Note: the PDK is modified. The flow below ran on ASAP7 with modified .lib files, in which the cells' delays, pin capacitances and power were randomly rescaled. The results are therefore not those of the original ASAP7. The other PDK files (.lef, .gds, wire RC) are unchanged.

**config.mk**
```make
export PLATFORM = asap7
export DESIGN_NAME = soft_error_event_logger
export DESIGN_NICKNAME = d
export VERILOG_FILES = /design/src/rtl/soft_err_pkg.sv /design/src/rtl/soft_err_event_fifo.sv /design/src/rtl/soft_error_event_logger.sv
export SDC_FILE = /design/constraint.sdc
export NUM_CORES = 1
export LEC_CHECK = 0
export BUFFER_PORTS_ARGS = -buffer_cell BUFx4_ASAP7_75t_R
export CORE_UTILIZATION = 30
export CORNER = TC
export CTS_BUF_LIST = BUFx2_ASAP7_75t_R
export DETAILED_ROUTE_END_ITERATION = 16
export HOLD_SLACK_MARGIN = 5.0
export SLEW_MARGIN = 30
export SYNTH_ARGS = -nofsm -noshare
export SYNTH_HDL_FRONTEND = slang
export SYNTH_SLANG_ARGS = --single-unit
export TC_NLDM_LIB_FILES = /design/modified/asap7sc7p5t_AO_RVT_TT_nldm_211120.lib /design/modified/asap7sc7p5t_INVBUF_RVT_TT_nldm_220122.lib /design/modified/asap7sc7p5t_OA_RVT_TT_nldm_211120.lib /design/modified/asap7sc7p5t_SIMPLE_RVT_TT_nldm_211120.lib /design/modified/asap7sc7p5t_SEQ_RVT_TT_nldm_220123.lib
```
**constraint.sdc**
```tcl
# times in ps, capacitances in fF
create_clock -name i_clk -period 430 [get_ports i_clk]
set_input_delay 129 -clock i_clk [delete_from_list [all_inputs] [get_ports i_clk]]
set_output_delay 129 -clock i_clk [all_outputs]
set_load 10 [all_outputs]
```
**src/rtl/soft_err_pkg.sv**
```systemverilog
// soft_err_pkg -- shared definitions for the soft-error event logger.
// Holds the event type encodings, default parameter values and the helper
// that turns the per-channel rising-edge flags into an event type.
package soft_err_pkg;

    localparam int DEF_FIFO_DEPTH = 8;
    localparam int DEF_TS_WIDTH   = 24;
    localparam int DEF_CNT_WIDTH  = 16;

    // Event type: bit1 = channel B, bit0 = channel A.
    typedef enum logic [1:0] {
        TYPE_NONE = 2'b00,
        TYPE_A    = 2'b01,
        TYPE_B    = 2'b10,
        TYPE_AB   = 2'b11
    } evt_type_e;

    // Coincident edges on both channels collapse into one TYPE_AB event.
    function automatic evt_type_e encode_type(input logic rise_a, input logic rise_b);
        case ({rise_b, rise_a})
            2'b01:   return TYPE_A;
            2'b10:   return TYPE_B;
            2'b11:   return TYPE_AB;
            default: return TYPE_NONE;
        endcase
    endfunction

endpackage

```
**src/rtl/soft_err_event_fifo.sv**
```systemverilog
// soft_err_event_fifo -- synchronous first-word-fall-through event queue.
// Ports:
//   clk, rst     : clock, synchronous active-high reset
//   flush        : synchronous empty of the queue (pointers and count)
//   push, wdata  : write request and entry; honoured when not full, or when
//                  full and a pop happens in the same cycle
//   pop          : remove the head entry (ignored while empty)
//   rdata        : head entry, valid whenever empty is low
//   full, empty  : occupancy flags derived from the registered count
module soft_err_event_fifo
    import soft_err_pkg::*;
#(
    parameter int DEPTH = DEF_FIFO_DEPTH,
    parameter int WIDTH = 2 + DEF_TS_WIDTH
) (
    input  logic             clk,
    input  logic             rst,
    input  logic             flush,
    input  logic             push,
    input  logic [WIDTH-1:0] wdata,
    input  logic             pop,
    output logic [WIDTH-1:0] rdata,
    output logic             full,
    output logic             empty
);

    localparam int AW = (DEPTH > 1) ? $clog2(DEPTH) : 1;

    logic [WIDTH-1:0] mem_r [DEPTH];
    logic [AW-1:0]    wr_ptr_r;
    logic [AW-1:0]    rd_ptr_r;
    logic [AW:0]      count_r;
    logic             push_ok_s;
    logic             pop_ok_s;

    // Full-and-popping frees a slot this cycle, so the push may proceed.
    always_comb begin
        pop_ok_s  = pop & ~empty;
        push_ok_s = push & (~full | pop_ok_s);
    end

    assign full  = (count_r == (AW + 1)'(DEPTH));
    assign empty = (count_r == (AW + 1)'(0));
    assign rdata = mem_r[rd_ptr_r];

    // Pointer and occupancy bookkeeping; pointers wrap naturally (power-of-two depth).
    always_ff @(posedge clk) begin
        if (rst || flush) begin
            wr_ptr_r <= {AW{1'b0}};
            rd_ptr_r <= {AW{1'b0}};
            count_r  <= {(AW + 1){1'b0}};
        end else begin
            if (push_ok_s) begin
                wr_ptr_r <= wr_ptr_r + AW'(1);
            end
            if (pop_ok_s) begin
                rd_ptr_r <= rd_ptr_r + AW'(1);
            end
            case ({push_ok_s, pop_ok_s})
                2'b10:   count_r <= count_r + (AW + 1)'(1);
                2'b01:   count_r <= count_r - (AW + 1)'(1);
                default: count_r <= count_r;
            endcase
        end
    end

    // Storage array; contents behind the pointers need no reset.
    always_ff @(posedge clk) begin
        if (push_ok_s && !flush) begin
            mem_r[wr_ptr_r] <= wdata;
        end
    end

endmodule

```
**src/rtl/soft_error_event_logger.sv**
```systemverilog
// soft_error_event_logger -- detects rising edges on two soft-error detector
// channels, counts them per channel (saturating) and queues time-stamped events.
// Ports:
//   i_clk, i_rst          : clock, synchronous active-high reset
//   error_A, error_B      : detector error levels (synchronous to i_clk)
//   i_clear               : one-cycle clear of counters, overflow flag and queue
//   o_evt_valid/i_evt_ready/o_evt_data : event stream {type[1:0], timestamp}
//   o_cnt_A, o_cnt_B      : saturating rising-edge counts
//   o_overflow            : sticky, an event was dropped on a full queue
// Build option: define SOFT_ERR_LOG_TIMESTAMP_EN to include the free-running
// timestamp counter; otherwise the timestamp field reads as zero.
module soft_error_event_logger
    import soft_err_pkg::*;
#(
    parameter int FIFO_DEPTH = DEF_FIFO_DEPTH,
    parameter int TS_WIDTH   = DEF_TS_WIDTH,
    parameter int CNT_WIDTH  = DEF_CNT_WIDTH
) (
    input  logic                  i_clk,
    input  logic                  i_rst,
    input  logic                  error_A,
    input  logic                  error_B,
    input  logic                  i_clear,
    output logic                  o_evt_valid,
    input  logic                  i_evt_ready,
    output logic [TS_WIDTH+1:0]   o_evt_data,
    output logic [CNT_WIDTH-1:0]  o_cnt_A,
    output logic [CNT_WIDTH-1:0]  o_cnt_B,
    output logic                  o_overflow
);

    localparam int DW = 2 + TS_WIDTH;
    localparam logic [CNT_WIDTH-1:0] CNT_MAX = {CNT_WIDTH{1'b1}};

    logic                 prev_a_r;
    logic                 prev_b_r;
    logic                 rise_a_s;
    logic                 rise_b_s;
    logic                 push_s;
    logic                 drop_s;
    evt_type_e            evt_type_s;
    logic [TS_WIDTH-1:0]  ts_s;
    logic [DW-1:0]        wdata_s;
    logic [DW-1:0]        rdata_s;
    logic                 full_s;
    logic                 empty_s;
    logic [CNT_WIDTH-1:0] cnt_a_r;
    logic [CNT_WIDTH-1:0] cnt_b_r;
    logic                 ovf_r;

`ifdef SOFT_ERR_LOG_TIMESTAMP_EN
    logic [TS_WIDTH-1:0] ts_r;

    // Free-running timestamp; wraps from all-ones to zero, not affected by i_clear.
    always_ff @(posedge i_clk) begin
        if (i_rst) begin
            ts_r <= {TS_WIDTH{1'b0}};
        end else begin
            ts_r <= ts_r + TS_WIDTH'(1);
        end
    end
    assign ts_s = ts_r;
`else
    assign ts_s = {TS_WIDTH{1'b0}};
`endif

    // Previous-sample registers; cleared to 0 so a level already high after reset is an edge.
    always_ff @(posedge i_clk) begin
        if (i_rst) begin
            prev_a_r <= 1'b0;
            prev_b_r <= 1'b0;
        end else begin
            prev_a_r <= error_A;
            prev_b_r <= error_B;
        end
    end

    // Edge detection and event formation; edges seen during i_clear are discarded.
    always_comb begin
        rise_a_s   = error_A & ~prev_a_r & ~i_clear;
        rise_b_s   = error_B & ~prev_b_r & ~i_clear;
        evt_type_s = encode_type(rise_a_s, rise_b_s);
        push_s     = rise_a_s | rise_b_s;
        wdata_s    = {evt_type_s, ts_s};
        // A full queue only loses the event if the head is not leaving this cycle.
        drop_s     = push_s & full_s & ~i_evt_ready;
    end

    soft_err_event_fifo #(
        .DEPTH (FIFO_DEPTH),
        .WIDTH (DW)
    ) u_fifo (
        .clk   (i_clk),
        .rst   (i_rst),
        .flush (i_clear),
        .push  (push_s),
        .wdata (wdata_s),
        .pop   (i_evt_ready),
        .rdata (rdata_s),
        .full  (full_s),
        .empty (empty_s)
    );

    // Saturating per-channel counters and sticky overflow flag.
    always_ff @(posedge i_clk) begin
        if (i_rst || i_clear) begin
            cnt_a_r <= {CNT_WIDTH{1'b0}};
            cnt_b_r <= {CNT_WIDTH{1'b0}};
            ovf_r   <= 1'b0;
        end else begin
            if (rise_a_s && (cnt_a_r != CNT_MAX)) begin
                cnt_a_r <= cnt_a_r + CNT_WIDTH'(1);
            end
            if (rise_b_s && (cnt_b_r != CNT_MAX)) begin
                cnt_b_r <= cnt_b_r + CNT_WIDTH'(1);
            end
            if (drop_s) begin
                ovf_r <= 1'b1;
            end
        end
    end

    // Head data is masked while empty so stale storage never appears on the port.
    always_comb begin
        o_evt_valid = ~empty_s;
        if (empty_s) begin
            o_evt_data = {DW{1'b0}};
        end else begin
            o_evt_data = rdata_s;
        end
    end

    assign o_cnt_A    = cnt_a_r;
    assign o_cnt_B    = cnt_b_r;
    assign o_overflow = ovf_r;

endmodule

```
**asap7_excerpts/config.mk**
```make
# Excerpt of asap7/config.mk
# A value set with ?= is a default, which the design's own settings replace.
export DONT_USE_CELLS          = *x1p*_ASAP7* *xp*_ASAP7*
export DONT_USE_CELLS          += SDF* ICG*
export IO_PLACER_H             ?= M4
export IO_PLACER_V             ?= M5
export PLACE_DENSITY ?= 0.60
export MIN_ROUTING_LAYER       ?= M2
export MIN_CLK_ROUTING_LAYER   ?= M4
export MAX_ROUTING_LAYER       ?= M7
```
**asap7_excerpts/tech.lef**
```lef
# Excerpt of asap7/lef/asap7_tech_1x_201209.lef
LAYER M2
  TYPE ROUTING ;
  DIRECTION HORIZONTAL ;
  WIDTH 0.018 ;
  PITCH 0.045 0.036 ;
END M2
LAYER M3
  TYPE ROUTING ;
  DIRECTION VERTICAL ;
  PITCH 0.036 ;
  WIDTH 0.018 ;
END M3
LAYER M4
  TYPE ROUTING ;
  DIRECTION HORIZONTAL ;
  PITCH 0.048 ;
  WIDTH 0.024 ;
END M4
LAYER M5
  TYPE ROUTING ;
  DIRECTION VERTICAL ;
  PITCH 0.048 ;
  WIDTH 0.024 ;
END M5
LAYER M6
  TYPE ROUTING ;
  DIRECTION HORIZONTAL ;
  PITCH 0.064 ;
  WIDTH 0.032 ;
END M6
LAYER M7
  TYPE ROUTING ;
  DIRECTION VERTICAL ;
  PITCH 0.064 ;
  WIDTH 0.032 ;
  TYPE ROUTING ;
  DIRECTION VERTICAL ;
END M7
# Excerpt of asap7/lef/asap7sc7p5t_28_R_1x_220121a.lef
SITE asap7sc7p5t
  CLASS CORE ;
  SIZE 0.054 BY 0.270 ;
END asap7sc7p5t
```
**asap7_excerpts/setRC.tcl**
```tcl
# Excerpt of asap7/setRC.tcl
# Resistance in kohm and capacitance in fF, per um of wire. Final timing uses extracted values instead.
set_layer_rc -layer M2 -resistance 4.62311E-02 -capacitance 1.84542E-01
set_layer_rc -layer M3 -resistance 3.63251E-02 -capacitance 1.53955E-01
set_layer_rc -layer M4 -resistance 2.03083E-02 -capacitance 1.89434E-01
set_layer_rc -layer M5 -resistance 1.93005E-02 -capacitance 1.71593E-01
set_layer_rc -layer M6 -resistance 1.18619E-02 -capacitance 1.76146E-01
set_layer_rc -layer M7 -resistance 1.25311E-02 -capacitance 1.47030E-01
set_wire_rc -signal -resistance 3.23151E-02 -capacitance 1.73323E-01
set_wire_rc -clock -resistance 5.13971E-02 -capacitance 1.44549E-01
```
**asap7_excerpts/modified/cells.lib**
```liberty
/* modified .lib: these are not the original PDK's values */
/* An excerpt, not the whole library; the values are the modified ones that the flow read. Cells:
   for some kinds of gate, the type with the most instances after synthesis of run 1. It also covers
   part of the worst setup path after layout of run 1. Some of that path's arcs have their delay
   table, with only the index points near the path's slews and loads. Of an arc's conditions, only
   those that set its delay on the path are kept. The other tables are samples, cut to their first
   index points. All files have the units and conditions of the first. Other cells, attributes and
   tables are omitted. */
/* /design/modified/asap7sc7p5t_AO_RVT_TT_nldm_211120.lib (modified) */
library (asap7sc7p5t_AO_RVT_TT_nldm_211120) {
  delay_model : table_lookup;
  capacitive_load_unit (1,ff);
  leakage_power_unit : "1pW";
  time_unit : "1ps";
  voltage_unit : "1V";
  nom_voltage : 0.7;
  lu_table_template (delay_template_7x7_x1) {
    variable_1 : input_net_transition;
    variable_2 : total_output_net_capacitance;
  }
  cell (AOI21x1_ASAP7_75t_R) {
    area : 0.11664;
    leakage_power () {
      value : 225.987;
    }
    pin (Y) {
      direction : output;
      function : "(!A1 * !B) + (!A2 * !B)";
      max_capacitance : 23.04;
      timing () {
        related_pin : "A1";
        timing_sense : negative_unate;
        timing_type : combinational;
        cell_rise (delay_template_7x7_x1) {
          index_1 ("5, 10");
          index_2 ("0.36, 0.72");
          values ( \
            "8.47071, 10.0548", \
            "9.76368, 11.3328" \
          );
        }
      }
    }
    pin (A1) {
      direction : input;
      capacitance : 0.890016;
      rise_capacitance : 0.879064;
      fall_capacitance : 0.890016;
    }
    pin (A2) {
      direction : input;
      capacitance : 0.770631;
      rise_capacitance : 0.770631;
      fall_capacitance : 0.769972;
    }
    pin (B) {
      direction : input;
      capacitance : 0.907496;
      rise_capacitance : 0.907496;
      fall_capacitance : 0.90592;
    }
  }
}
/* /design/modified/asap7sc7p5t_INVBUF_RVT_TT_nldm_220122.lib (modified) */
library (asap7sc7p5t_INVBUF_RVT_TT_nldm_211120) {
  lu_table_template (delay_template_7x7_x1) {
    variable_1 : input_net_transition;
    variable_2 : total_output_net_capacitance;
  }
  power_lut_template (power_template_7x7_x1) {
    variable_1 : input_transition_time;
    variable_2 : total_output_net_capacitance;
  }
  cell (BUFx2_ASAP7_75t_R) {
    area : 0.0729;
    leakage_power () {
      value : 298.773;
    }
    pin (Y) {
      direction : output;
      function : "A";
      max_capacitance : 92.16;
      internal_power () {
        related_pin : "A";
        rise_power (power_template_7x7_x1) {
          index_1 ("5, 10");
          index_2 ("1.44, 2.88");
          values ( \
            "0.1008, 0.10562", \
            "0.0986858, 0.103106" \
          );
        }
      }
    }
    pin (A) {
      direction : input;
      capacitance : 0.406052;
      rise_capacitance : 0.406052;
      fall_capacitance : 0.406015;
    }
  }
  cell (BUFx3_ASAP7_75t_R) {
    area : 0.08748;
    pin (Y) {
      direction : output;
      function : "A";
      max_capacitance : 92.16;
      timing () {
        related_pin : "A";
        timing_sense : positive_unate;
        timing_type : combinational;
        cell_fall (delay_template_7x7_x1) {
          index_1 ("10, 20");
          index_2 ("1.44, 2.88");
          values ( \
            "16.8663, 18.9211", \
            "20.2607, 22.2975" \
          );
        }
      }
    }
    pin (A) {
      direction : input;
      capacitance : 0.478488;
      rise_capacitance : 0.478488;
      fall_capacitance : 0.47847;
    }
  }
  cell (BUFx6f_ASAP7_75t_R) {
    area : 0.1458;
    pin (Y) {
      direction : output;
      function : "A";
      max_capacitance : 184.32;
      timing () {
        related_pin : "A";
        timing_sense : positive_unate;
        timing_type : combinational;
        cell_fall (delay_template_7x7_x1) {
          index_1 ("5, 10, 20, 40");
          index_2 ("5.76, 11.52, 23.04");
          values ( \
            "16.656, 20.115, 26.2893", \
            "18.3413, 21.8073, 27.9911", \
            "21.6006, 25.067, 31.236", \
            "27.2341, 30.8209, 37.0406" \
          );
        }
      }
    }
    pin (A) {
      direction : input;
      capacitance : 0.914181;
      rise_capacitance : 0.913284;
      fall_capacitance : 0.914181;
    }
  }
  cell (INVx1_ASAP7_75t_R) {
    area : 0.04374;
    leakage_power () {
      value : 138.129;
    }
    pin (Y) {
      direction : output;
      function : "!A";
      max_capacitance : 46.08;
      timing () {
        related_pin : "A";
        timing_sense : negative_unate;
        timing_type : combinational;
        cell_rise (delay_template_7x7_x1) {
          index_1 ("5, 10");
          index_2 ("0.72, 1.44");
          values ( \
            "5.87108, 8.36506", \
            "7.39446, 9.87351" \
          );
        }
      }
    }
    pin (A) {
      direction : input;
      capacitance : 0.638526;
      rise_capacitance : 0.638526;
      fall_capacitance : 0.638236;
    }
  }
}
/* /design/modified/asap7sc7p5t_OA_RVT_TT_nldm_211120.lib (modified) */
library (asap7sc7p5t_OA_RVT_TT_nldm_211120) {
  lu_table_template (delay_template_7x7_x1) {
    variable_1 : input_net_transition;
    variable_2 : total_output_net_capacitance;
  }
  cell (OA211x2_ASAP7_75t_R) {
    area : 0.11664;
    leakage_power () {
      value : 324.814;
    }
    pin (Y) {
      direction : output;
      function : "(A1 * B * C) + (A2 * B * C)";
      max_capacitance : 92.16;
      timing () {
        related_pin : "A2";
        timing_sense : positive_unate;
        timing_type : combinational;
        cell_fall (delay_template_7x7_x1) {
          index_1 ("5, 10");
          index_2 ("1.44, 2.88");
          values ( \
            "35.9759, 40.5021", \
            "37.4912, 42.004" \
          );
        }
      }
      timing () {
        related_pin : "B";
        timing_sense : positive_unate;
        timing_type : combinational;
        when : "(A1 * A2 * C)";
        cell_fall (delay_template_7x7_x1) {
          index_1 ("5, 10, 20");
          index_2 ("1.44, 2.88, 5.76");
          values ( \
            "40.0026, 44.573, 51.901", \
            "41.9924, 46.601, 53.8859", \
            "45.7548, 50.3413, 57.6754" \
          );
        }
      }
    }
    pin (A1) {
      direction : input;
      capacitance : 0.419759;
      rise_capacitance : 0.415486;
      fall_capacitance : 0.419759;
    }
    pin (A2) {
      direction : input;
      capacitance : 0.444541;
      rise_capacitance : 0.44432;
      fall_capacitance : 0.444541;
    }
    pin (B) {
      direction : input;
      capacitance : 0.338678;
      rise_capacitance : 0.338678;
      fall_capacitance : 0.333292;
    }
    pin (C) {
      direction : input;
      capacitance : 0.34783;
      rise_capacitance : 0.34783;
      fall_capacitance : 0.340436;
    }
  }
}
/* /design/modified/asap7sc7p5t_SIMPLE_RVT_TT_nldm_211120.lib (modified) */
library (asap7sc7p5t_SIMPLE_RVT_TT_nldm_211120) {
  lu_table_template (delay_template_7x7_x1) {
    variable_1 : input_net_transition;
    variable_2 : total_output_net_capacitance;
  }
  power_lut_template (power_template_7x7_x1) {
    variable_1 : input_transition_time;
    variable_2 : total_output_net_capacitance;
  }
  cell (AND3x1_ASAP7_75t_R) {
    area : 0.08748;
    leakage_power () {
      value : 137.034;
    }
    pin (Y) {
      direction : output;
      function : "(A * B * C)";
      max_capacitance : 46.08;
      timing () {
        related_pin : "A";
        timing_sense : positive_unate;
        timing_type : combinational;
        cell_rise (delay_template_7x7_x1) {
          index_1 ("5, 10, 20");
          index_2 ("0.72, 1.44");
          values ( \
            "22.7793, 26.713", \
            "24.127, 28.1098", \
            "27.1077, 30.9761" \
          );
        }
      }
      internal_power () {
        related_pin : "C";
        rise_power (power_template_7x7_x1) {
          index_1 ("5, 10");
          index_2 ("0.72, 1.44");
          values ( \
            "0.0846118, 0.0883027", \
            "0.0818294, 0.0853512" \
          );
        }
      }
    }
    pin (A) {
      direction : input;
      capacitance : 0.524882;
      rise_capacitance : 0.524301;
      fall_capacitance : 0.524882;
    }
    pin (B) {
      direction : input;
      capacitance : 0.492183;
      rise_capacitance : 0.492183;
      fall_capacitance : 0.48158;
    }
    pin (C) {
      direction : input;
      capacitance : 0.491538;
      rise_capacitance : 0.491538;
      fall_capacitance : 0.479957;
    }
  }
  cell (FAx1_ASAP7_75t_R) {
    area : 0.20412;
    leakage_power () {
      value : 490.157;
    }
    pin (CON) {
      direction : output;
      function : "(!A * !B) + (!A * !CI) + (!B * !CI)";
      max_capacitance : 46.08;
      timing () {
        related_pin : "A";
        timing_sense : negative_unate;
        timing_type : combinational;
        cell_rise (delay_template_7x7_x1) {
          index_1 ("5, 10");
          index_2 ("0.72, 1.44, 2.88");
          values ( \
            "24.6752, 31.9136, 46.3112", \
            "26.7306, 34.038, 48.418" \
          );
        }
      }
    }
    pin (SN) {
      direction : output;
      function : "(A * B * !CI) + (A * !B * CI) + (!A * B * CI) + (!A * !B * !CI)";
      max_capacitance : 46.08;
    }
    pin (A) {
      direction : input;
      capacitance : 1.27887;
      rise_capacitance : 1.2763;
      fall_capacitance : 1.27887;
    }
    pin (B) {
      direction : input;
      capacitance : 1.3977;
      rise_capacitance : 1.3971;
      fall_capacitance : 1.3977;
    }
    pin (CI) {
      direction : input;
      capacitance : 1.04612;
      rise_capacitance : 1.04461;
      fall_capacitance : 1.04612;
    }
  }
  cell (NAND2x1_ASAP7_75t_R) {
    area : 0.08748;
    leakage_power () {
      value : 164.224;
    }
    pin (Y) {
      direction : output;
      function : "(!A) + (!B)";
      max_capacitance : 46.08;
      timing () {
        related_pin : "A";
        timing_sense : negative_unate;
        timing_type : combinational;
        cell_rise (delay_template_7x7_x1) {
          index_1 ("5, 10");
          index_2 ("0.72, 1.44, 2.88");
          values ( \
            "12.0374, 15.4759, 22.1824", \
            "14.0273, 17.5786, 24.2628" \
          );
        }
      }
    }
    pin (A) {
      direction : input;
      capacitance : 1.00999;
      rise_capacitance : 1.00999;
      fall_capacitance : 0.97305;
    }
    pin (B) {
      direction : input;
      capacitance : 1.01014;
      rise_capacitance : 1.00862;
      fall_capacitance : 1.01014;
    }
  }
  cell (NOR2x1_ASAP7_75t_R) {
    area : 0.08748;
    leakage_power () {
      value : 104.22;
    }
    pin (Y) {
      direction : output;
      function : "(!A * !B)";
      max_capacitance : 46.08;
      timing () {
        related_pin : "A";
        timing_sense : negative_unate;
        timing_type : combinational;
        cell_rise (delay_template_7x7_x1) {
          index_1 ("5, 10");
          index_2 ("0.72, 1.44, 2.88");
          values ( \
            "11.8701, 15.4584, 22.5274", \
            "13.7931, 17.4097, 24.5155" \
          );
        }
      }
    }
    pin (A) {
      direction : input;
      capacitance : 0.75102;
      rise_capacitance : 0.722807;
      fall_capacitance : 0.75102;
    }
    pin (B) {
      direction : input;
      capacitance : 0.762885;
      rise_capacitance : 0.762885;
      fall_capacitance : 0.761033;
    }
  }
  cell (OR3x1_ASAP7_75t_R) {
    area : 0.08748;
    leakage_power () {
      value : 228.197;
    }
    pin (Y) {
      direction : output;
      function : "(A) + (B) + (C)";
      max_capacitance : 46.08;
      timing () {
        related_pin : "B";
        timing_sense : positive_unate;
        timing_type : combinational;
        cell_fall (delay_template_7x7_x1) {
          index_1 ("5, 10, 20");
          index_2 ("0.72, 1.44");
          values ( \
            "32.0933, 36.3042", \
            "33.4276, 37.6228", \
            "36.2303, 40.4272" \
          );
        }
      }
    }
    pin (A) {
      direction : input;
      capacitance : 0.449547;
      rise_capacitance : 0.449547;
      fall_capacitance : 0.447953;
    }
    pin (B) {
      direction : input;
      capacitance : 0.420327;
      rise_capacitance : 0.411725;
      fall_capacitance : 0.420327;
    }
    pin (C) {
      direction : input;
      capacitance : 0.420544;
      rise_capacitance : 0.411139;
      fall_capacitance : 0.420544;
    }
  }
  cell (TIELOx1_ASAP7_75t_R) {
    area : 0.04374;
    leakage_power () {
      value : 2.26816;
    }
    pin (L) {
      direction : output;
      function : "0";
    }
  }
  cell (XNOR2x2_ASAP7_75t_R) {
    area : 0.16038;
    leakage_power () {
      value : 392.651;
    }
    pin (Y) {
      direction : output;
      function : "(A * B) + (!A * !B)";
      max_capacitance : 92.16;
      timing () {
        related_pin : "A";
        timing_sense : positive_unate;
        timing_type : combinational;
        when : "B";
        cell_rise (delay_template_7x7_x1) {
          index_1 ("5, 10");
          index_2 ("1.44, 2.88, 5.76");
          values ( \
            "30.388, 35.5164, 44.3235", \
            "31.9902, 37.1179, 45.9268" \
          );
        }
      }
    }
    pin (A) {
      direction : input;
      capacitance : 0.943475;
      rise_capacitance : 0.939341;
      fall_capacitance : 0.943475;
    }
    pin (B) {
      direction : input;
      capacitance : 0.912138;
      rise_capacitance : 0.912138;
      fall_capacitance : 0.810697;
    }
  }
}
/* /design/modified/asap7sc7p5t_SEQ_RVT_TT_nldm_220123.lib (modified) */
library (asap7sc7p5t_SEQ_RVT_TT_nldm_220123) {
  lu_table_template (delay_template_7x7) {
    variable_1 : input_net_transition;
    variable_2 : total_output_net_capacitance;
  }
  power_lut_template (passive_power_template_7x1) {
    variable_1 : input_transition_time;
  }
  cell (DFFHQNx1_ASAP7_75t_R) {
    area : 0.2916;
    leakage_power () {
      value : 512.314;
    }
    pin (QN) {
      direction : output;
      function : "IQN";
      max_capacitance : 46.08;
      timing () {
        related_pin : "CLK";
        timing_sense : non_unate;
        timing_type : rising_edge;
        cell_fall (delay_template_7x7) {
          index_1 ("20, 40");
          index_2 ("0.72, 1.44, 2.88");
          values ( \
            "67.0409, 74.0004, 85.0592", \
            "74.5389, 81.4876, 92.5442" \
          );
        }
      }
    }
    pin (CLK) {
      direction : input;
      capacitance : 0.379789;
      rise_capacitance : 0.379574;
      fall_capacitance : 0.379789;
      internal_power () {
        when : "(!D * !QN)";
        fall_power (passive_power_template_7x1) {
          index_1 ("5, 10, 20");
          values ( \
            "0.355779, 0.353651, 0.349994" \
          );
        }
      }
    }
    pin (D) {
      direction : input;
      capacitance : 0.447058;
      rise_capacitance : 0.447058;
      fall_capacitance : 0.444565;
    }
    ff (IQN,IQNN) {
      clocked_on : "CLK";
      next_state : "!D";
    }
  }
}
```
# results with the modified .lib
-- After elaboration in Yosys (flattened, before gate mapping)
Memory sizes are Yosys's and may differ from the RTL's. A register that Yosys moved wholly into a read port is not among the register bits.
Cells that the tools add are included.
- input port bits: 6
- memories: 1
- bits in latches: 0
- output and inout bits: 60
- ROM bits: 0
- register bits: 45
- memory bits (writable): 16
- word-level logic and storage cells: 53
- shift operators: 0
- bitwise operators: 16
- mux-type cells: 7
- $add $sub $neg: 6
- div/mod/pow operators: 0
- reduce and logical (&&, ||, !) cells: 7
- $lt $le $gt $ge: 0
- multipliers: 0
- equal/unequal tests: 8
- memories (memory ; words ; width ; read ports ; clocked after Yosys merged registers in ; wr ports ; RTL line ; source):
    u_fifo.mem_r ; 8 ; 2 ; 1 ; 1 ; 1 ; soft_err_event_fifo.sv:29 ; logic [WIDTH-1:0] mem_r [DEPTH];
- operators with widths (operator ; count):
    16-bit by 1-bit adder with 16-bit output (second input constant) ; 2
    16-bit inequality test (second input constant) ; 2
    26-bit two-way mux ; 1
    1-bit bitwise AND ; 8
    4-bit one-hot mux with 2 select lines ; 1
    3-bit by 1-bit adder with 3-bit output (second input constant) ; 2
    2-bit == test (second input constant) ; 3
    3-bit two-way mux ; 2
    1-bit NOT ; 6
    2-bit one-hot mux with 3 select lines ; 1
    4-bit by 1-bit adder with 4-bit output (second input constant) ; 1
    2-bit by 1-bit == test with 1-bit output (second input constant) ; 2
    4-bit == test (second input constant) ; 1
    4-bit logical NOT ; 1
    4-bit by 1-bit subtractor with 4-bit output (second input constant) ; 1
    1-bit logical AND ; 3
    1-bit two-way mux ; 2
    1-bit bitwise OR ; 2
    2-bit nonzero test ; 1
    1-bit logical NOT ; 1
    1-bit logical OR ; 1

-- Depth between registers and ports, before layout
Gate-level depths: netlist of run 1.
- depth in word-level cells: 8
- depth in mapped cells: 10
- depth with buffers taken out: 8

-- By module
Synthesis of run 1 repeated with hierarchy kept, for this count alone.
- cell total of the unflattened synthesis: 1489
- area, all modules: 186.362 um^2
- modules (own cells, without submodules) (module ; cells an instance ; instances ; seq. area each (um^2) ; area each (um^2)):
    soft_err_event_fifo ; 1239 ; 1 ; 64.444 ; 157.289
    soft_error_event_logger ; 250 ; 1 ; 10.206 ; 29.073

-- Worst setup path after synthesis of run 1
Ideal clock, no wire load.
- kind: input-to-reg
- from: input i_clear
- to: register u_fifo.count_r[2]
- cell stages on the path: 9
- path buffers: 2
- arrival time: 384.7 ps
- data required time: 402.4 ps
- slack: 17.7 ps
- library setup time: 27.6 ps
- cells stage by stage: BUFx2 > OR3x1 > AND3x1 > BUFx2 > FAx1 > INVx1 > OA211x2 > OR4x1 > NAND2x1
- cells in the longest elaborated chain, start to end: 6
- elaborated cells on any way between the ends: 10
- those cells by class: 2 x eq/ne; 1 x mux; 5 x bitwise; 2 x reduce/logical
- RTL lines (element ; RTL line ; source):
    start, declared ; soft_error_event_logger.sv:23 ; input logic i_clear,
    1-bit NOT ; soft_error_event_logger.sv:80, soft_error_event_logger.sv:81 ;
    1-bit bitwise AND, on equally long branches ; soft_error_event_logger.sv:80, soft_error_event_logger.sv:81 ;
    1-bit bitwise OR ; soft_error_event_logger.sv:83 ; push_s = rise_a_s | rise_b_s;
    1-bit bitwise AND ; soft_err_event_fifo.sv:39 ; push_ok_s = push & (~full | pop_ok_s);
    2-bit by 1-bit == test with 1-bit output / 2-bit == test (equally long branches) ; soft_err_event_fifo.sv:59 ; case ({push_ok_s, pop_ok_s})
    4-bit one-hot mux with 2 select lines / 2-bit nonzero test (equally long branches) ; n/a ;
    end signal, assigned ; soft_err_event_fifo.sv:60 ; 2'b10: count_r <= count_r + (AW + 1)'(1);
    end signal, assigned ; soft_err_event_fifo.sv:61 ; 2'b01: count_r <= count_r - (AW + 1)'(1);
    end signal, assigned ; soft_err_event_fifo.sv:62 ; default: count_r <= count_r;
    end, declared ; soft_err_event_fifo.sv:32 ; logic [AW:0] count_r;
Several ways; a longest one is shown, not always the timed one.
A chain may end at the register's enable or synchronous reset.

-- The excerpt's cells in the synthesized netlist of run 1
- instances and area (cell type ; count ; area (um^2)):
    DFFHQNx1 ; 64 ; 18.662
    INVx1 ; 59 ; 2.581
    BUFx2 ; 50 ; 3.645
    AND3x1 ; 31 ; 2.712
    NAND2x1 ; 25 ; 2.187
    OR3x1 ; 23 ; 2.012
    AOI21x1 ; 21 ; 2.449
    OA211x2 ; 17 ; 1.983
    NOR2x1 ; 10 ; 0.875
    XNOR2x2 ; 6 ; 0.962
    BUFx6f ; 2 ; 0.292
    FAx1 ; 1 ; 0.204
    BUFx3 ; 1 ; 0.087
    TIELOx1 ; 1 ; 0.044
    other types (18) ; 102 ; 11.037
    total ; 413 ; 49.732

-- Cell delays on the worst setup path of the routed design of run 1
With extracted wires. A load is pins plus wire; the timer also models wire resistance, so a delay can differ from the table's value at that load.
- kind: reg-to-output
- launch clock arrival: 51.2 ps
- arc by arc (cell type ; timing arc ; edges ; wire delay to the input (ps) ; input slew (ps) ; fanout ; output load (fF) ; cell delay (ps)):
    DFFHQNx1 ; CLK -> QN ; rise -> fall ; 0.0 ; 24.4 ; 1 ; 1.06 ; 71.9
    BUFx6f ; A -> Y ; fall -> fall ; 0.1 ; 28.5 ; 8 ; 6.49 ; 24.0
    BUFx3 ; A -> Y ; fall -> fall ; 0.9 ; 12.6 ; 3 ; 1.91 ; 18.3
    OA211x2 ; A2 -> Y ; fall -> fall ; 0.1 ; 8.5 ; 1 ; 0.51 ; 34.1
    OR3x1 ; B -> Y ; fall -> fall ; 0.0 ; 14.0 ; 1 ; 0.43 ; 32.8
    OA211x2 ; B -> Y ; fall -> fall ; 0.0 ; 12.3 ; 1 ; 1.08 ; 41.7
    BUFx6f ; A -> Y ; fall -> fall ; 0.1 ; 16.0 ; 1 ; 10.21 ; 22.3
- arrival time: 298.8 ps
- data required time: 301.0 ps
- slack: 2.2 ps

# results with the modified .lib
==> results of run 1 <==
==> cell families (layout without fill, tap and decap cells) <==
logic type	after synthesis	in the layout	synth area share, %
AND/OR/NAND/NOR	146	146	27.82
buffers and inverters	112	131	13.28
AO/OA/AOI/OAI	78	78	17.21
flip-flops	64	64	37.53
XOR/XNOR	11	11	3.665
adder cells (fa/ha/maj)	1	1	0.4104
other	1	24	0.08795
==> routing by layer <==
| metal | vias up | global-route usage [%] | part of all wire [%] |
|---|---|---|---|
| M1 | 1386 | - | - |
| M2 | 1789 | 11.15 | 42 |
| M3 | 142 | 9.615 | 47 |
| M4 | 47 | 2.256 | 7.1 |
| M5 | 0 | 1.853 | 3.6 |
| M6 | 0 | 0 | 0 |
| M7 | - | 0 | 0 |
==> layout make-up <==
cell class	instances	area, sq um	share of cell area [%]
Sequential cell	64	18.66	33.20
Timing Repair Buffer	57	5.730	10.19
Clock inverter	5	0.2770	0.4929
Tie cell	24	1.050	1.868
Clock buffer	10	0.7290	1.297
Tap cell	94	2.741	4.877
Inverter	59	2.595	4.617
Multi-Input combinational cell	236	24.42	43.45
==> critical path, stage by stage, from the launching register on <==
cell	delay [ps]
DFFHQNx1	72
BUFx6f	24
BUFx3	18
OA211x2	34
OR3x1	33
OA211x2	42
BUFx6f	22
==> power by group through the flow <==
stage	clock network (uW)	logic [uW]	registers, uW
finish	67.3	47.9	118
global route	74.8	50.4	118
CTS	69.2	48.0	118
detailed placement	0	47.4	123
global placement	0	47.1	123
floorplan	0	44.5	122
==> final timing paths <==
kind                                      from  slack, ps                           end
setup / recovery                     flip-flop          2                o_evt_data[25]
hold / removal    u_fifo.mem_r[2][0]$_DFFE_PP_         66  u_fifo.mem_r[2][0]$_DFFE_PP_
hold reg to reg   u_fifo.mem_r[2][0]$_DFFE_PP_         66  u_fifo.mem_r[2][0]$_DFFE_PP_
setup reg to reg       o_cnt_A[2]$_SDFFE_PP0P_         62       o_cnt_A[3]$_SDFFE_PP0P_
==> flip-flops by register name, indices dropped and copies added (netlist names), named ones only <==
register and cells:
o_cnt_A 16, o_cnt_B 16, o_overflow 1, prev_a_r 1, prev_b_r 1, u_fifo.count_r 4, u_fifo.mem_r 16, u_fifo.rd_ptr_r 3
u_fifo.wr_ptr_r 3
==> cells in the final DEF, fill, tap and decap left out, types with 2 or more instances in the layout <==
cell type	count
AND4x1	3
XNOR2x1	4
OR5x1	7
AO21x1	20
NOR2x1	10
NOR3x1	3
XNOR2x2	6
OR5x2	2
OR3x1	23
BUFx2	10
AOI21x1	21
OA211x2	17
BUFx3	15
OR2x2	7
BUFx4	39
TIELOx1	24
INVx1	59
INVx2	5
AND2x2	19
BUFx6f	3
NAND2x1	25
OAI21x1	14
DFFHQNx1	64
OR4x1	11
AND3x1	31
OA21x2	5
==> metrics by stage <==
| stage | hold slack, ps | cell area (sq um) | TNS, ps | worst slack [ps] | total power, uW |
|---|---|---|---|---|---|
| after floorplan | 64.04 | 50.74 | 0 | 17.67 | 166.7 |
| after CTS | 67.06 | 56.19 | -0.5630 | -0.3181 | 235.4 |
| after global routing | 69.16 | 56.21 | -25.62 | -13.27 | 243.7 |
| after global placement | 66.66 | 54.78 | 0 | 38.13 | 169.9 |
| after detailed placement | 67.69 | 54.78 | 0 | 35.80 | 170.3 |
| final | 66.49 | 56.21 | 0 | 2.209 | 233.3 |
==> what timing repair did <==
action	in CTS	in global routing
pin swaps	0	4
gates cloned	0	0
setup endpoints to repair	2	2
gates resized for setup	5	1
setup buffers	3	0
==> impl_results.md, run 1 <==
* Startpoint Class: flip-flop
* Initial Utilization at 30.62%
* Crit path max fanout at 8
* Async S/R FF share, synth at 0%
* DP HPWL at 702.1 um
* WL/cell at 1.610 um
* CTS clk-pin slew, worst paths at 25 ps
* Area contributors post-synth: DFFHQNx1 38%, BUFx2 7.3%, AND3x1 5.5%
* RSZ-0062 raised after global routing: yes
* 1st-iter DRT viols at 68
* Routed Antenna Nets at 0
* Layout Utilization at 34.61%
* Sink Count at 64
* Lkg Pwr at 0.1122 uW
* GRT Residual Overflow at 0
* Max-Cap Viols at 0
* Switching power at 91.06 uW
* Seq/Total Area, Yosys at 37.53%
* Synthesized area at 49.73 sq um
* Sw frac at 39.04%
* Critical Path RT at 301 ps
* Avg Synthesized Cell Area at 0.1204 sq um
* Hold buffers post-CTS at 0
* TritonCTS clock tree: built
* Reg2reg path depth at 5
* Die area at 221.3 sq um
* Area Growth Syn to Fin at 13.02%
* Vias at 3364
* First-pass GRT wire length at 1.480 mm
* Status: finished, final reports clean
* Num rows at 47
* Clock Tree Buf Depth at 2
* Gate power share at 20.5%
* Clock period minus worst slack at 427.8 ps
* Largest area contributor in the netlist: DFFHQNx1
* # diodes at 0
* Worst EP arrival at 299 ps
* Part of the power in registers at 50.6%
* Layout cell share with drive strength beyond 1 at 29.23%
* WL M2 at 371 um
* Post-synthesis cell count at 413
* Largest net degree at the start of global routing at 15
* Peak Freq at 2338 MHz
* Count leader, synth: DFFHQNx1
* M4 WL at 63 um
* Worst-Margin Slew at 108.1 ps
* Int Power at 142.1 uW
* Final setup fails at 0
* Yosys cell types at 32
* Crit Path Category: reg -> out
* Slew headroom at 66.23%
* Hold depth at 1
* M3 wire length at 417 um
* Final nets at 458
* Peak VDD IR at 0.0008403 V
* Non-filler cells, final at 549
* Synth cell count leaders: 64 x DFFHQNx1, 59 x INVx1, 50 x BUFx2
* Routability cong. at 0.5379
* H-tree depth at 3
* Final Hold Vio Count at 0
* Post-Route WL at 884 um
* Max-slew violation count at 0
* Top-level I/O count at 66
* Placed insts at 531
* CTS Buf Count at 9
* Crit. End Element: output pin
* Yosys top cell area share at 37.53%
* Die height at 14.88 um
* Insertion delay to the later sink of the worst-skew pair at 52 ps
* Clock share of power at 28.8%
* Vias per cell at 6.128
* Core Region at 162.4 sq um
* Worst Skew at 4.281 ps
* Die Wd at 14.88 um
* FILL cells at 802
* Warning count from the yosys run at 1
* Power Dens Cells at 4150 nW/um^2
* GRT Total Usage at 5.090%
* Most used DFF post-synth: DFFHQNx1
* Drt first pass iters at 2
* Final Cycle Share at 99.49%
* Number of global-route vias before repair at 3297
* CTS root buffer: BUFx2
* Drt drc at 0
* Buffers on Ports at 41
* Synth Register Bits at 64
* Hold Crit Class: reg -> reg
Note: power is estimated with default switching activity, not from simulation.
==> run 2, diff against run 1 <==
--- a/config.mk
+++ b/config.mk
@@ -6,6 +6,7 @@
 export NUM_CORES = 1
 export LEC_CHECK = 0
 export BUFFER_PORTS_ARGS = -buffer_cell BUFx4_ASAP7_75t_R
+export CORE_ASPECT_RATIO = 0.5
 export CORE_UTILIZATION = 30
 export CORNER = TC
 export CTS_BUF_LIST = BUFx2_ASAP7_75t_R
# results with the modified .lib
==> run 2 against run 1 <==
Net effect: the flow now finishes with violations (negative setup slack); sequential share of layout area grew 0.42 points; sequential power is essentially flat; power grew 1.5%; worst setup slack lost 3.6 ps; wire length shrank 0.68%; clock skew grew 0.77 ps; non-clock buffer count shrank 1; utilization shrank 0.27 points; final cell count shrank 5.1%; flip-flop and latch count is the same; critical path depth is the same; combinational power is essentially flat.
==> impl_results.md, run 2 (synthesized netlist as in run 1, its figures left out) <==
* Status: complete, but fails checks
* Violated checks: negative setup slack
* Max-slew violation count at 0
* M3 wire length at 389 um
* Worst-Margin Slew at 88.44 ps
* Commonest non-fill, non-tap cells in the layout: 64 x DFFHQNx1, 60 x INVx1, 39 x BUFx4
* Setup tns final at -2.510 ps
* Layout Utilization at 34.33%
* Peak VDD IR at 0.0008223 V
* Final Cycle Share at 100.3%
* Worst EP arrival at 302 ps
* 1st-iter DRT viols at 71
* Routed Antenna Nets at 0
* Power Dens Cells at 4264 nW/um^2
* Die Wd at 20.21 um
* Sequential cell area at 18.66 sq um
* Clock period minus worst slack at 431.4 ps
* Pre-CTS setup slack at 36.23 ps
* Final Hold Vio Count at 0
* Final setup fails at 2
* R2r setup slk at 61 ps
* Critical Path RT at 301 ps
* Initial Utilization at 30.76%
* Post-Route WL at 878 um
* Sink Count at 64
* Largest net degree at the start of global routing at 21
* Insertion delay to the later sink of the worst-skew pair at 54 ps
* Buffers on Ports at 41
* TritonCTS clock tree: built
* Crit Path Category: reg -> out
* Worst hold slack at 65.59 ps
* Multi-input gate area at 24.42 sq um
* Vias at 3388
* R2R Path Start: o_cnt_A[13]$_SDFFE_PP0P_
* Slew headroom at 72.36%
* Drt drc at 0
* Top-level I/O count at 66
* Worst setup margin at -1.361 ps
* Lkg Pwr at 0.1129 uW
* DP Area at 53.93 sq um
* Startpoint Class: flip-flop
* Final nets at 457
* Commonest non-fill, non-tap cell in the layout: DFFHQNx1
* Hold buffers post-CTS at 0
* Num rows at 33
* Number of global-route vias before repair at 3113
* CTS Buf Count at 9
* WL/cell at 1.685 um
* Core Region at 161.7 sq um
* Die area at 224.4 sq um
* CTS clk-pin slew, worst paths at 28 ps
* Drt first pass iters at 2
* Design area at 55.51 sq um
* CTS root buffer: BUFx2
* Vias per cell at 6.503
* DP HPWL at 690.1 um
* GRT Residual Overflow at 0
* First-pass GRT wire length at 1.419 mm
* # diodes at 0
* Hold Crit Start: o_overflow$_SDFFE_PP0P_
* Crit. End Element: output pin
* Area Growth Syn to Fin at 11.61%
* GRT Total Usage at 4.928%
* FILL cells at 785
* Clock Tree Buf Depth at 2
* Worst Skew at 5.055 ps
* Die height at 11.10 um
* Routability cong. at 0.5281
* WL M2 at 368 um
* H-tree depth at 3
* Layout cell share with drive strength beyond 1 at 29.01%
* Max-Cap Viols at 0
* Peak Freq at 2318 MHz
* Hold Crit Class: reg -> reg
* RSZ-0062 raised after global routing: yes
* Crit path max fanout at 9
* M4 WL at 77 um
[run 2: cell type report]
| class | count | share of cell area [%] |
|---|---|---|
| clock buffers | 10 | 1.313 |
| clock inverters | 6 | 0.6830 |
| inverters | 59 | 4.649 |
| multi-input cells | 236 | 44.00 |
| flip-flops and latches | 64 | 33.62 |
| well taps | 66 | 3.467 |
| tie cells | 24 | 1.891 |
| repair buffers | 56 | 10.38 |
[run 2: path summary, 6_finish.rpt]
path,end,cells past startpoint
setup / recovery,o_evt_data[25],6
setup reg to reg,o_cnt_A[3]$_SDFFE_PP0P_,5
hold / removal,o_overflow$_SDFFE_PP0P_,1
hold reg to reg,o_overflow$_SDFFE_PP0P_,1
[run 2: routing by layer]
layer	vias up	global-route usage, %	share of wire (%)
M7	-	0	0
M6	0	0	0
M5	0	2.255	4.9
M4	42	2.473	8.8
M3	149	8.988	44
M2	1813	10.55	42
M1	1384	-	-
[run 2: timing repair]
action	in CTS	in global routing
setup buffers	3	0
pin swaps	2	0
gates resized for setup	5	0
setup endpoints to repair	2	2
endpoints found under the hold margin	0	0
[run 2: critical path: stages (launching register included)]
cell and delay [ps]:
DFFHQNx1 74, BUFx6f 22, NAND2x1 10, OA211x2 42, OR3x1 33, OA211x2 42, BUFx6f 22
[run 2: metrics by stage]
stage,cells,total power (uW)
6_report,521,236.7
5_1_grt,521,248.0
4_1_cts,521,239.6
3_5_place_dp,502,170.4
3_3_place_gp,502,170.1
2_1_floorplan,436,166.7
[run 2: report_power, final]
part / internal (uW) / total (uW) / switching [uW] / leakage (uW)
clock network: 16.1 / 70.6 / 54.5 / 0.00246
registers: 114 / 118 / 3.92 / 0.0312
logic: 12.9 / 48.1 / 35.1 / 0.0792
total: 143 / 237 / 93.5 / 0.113
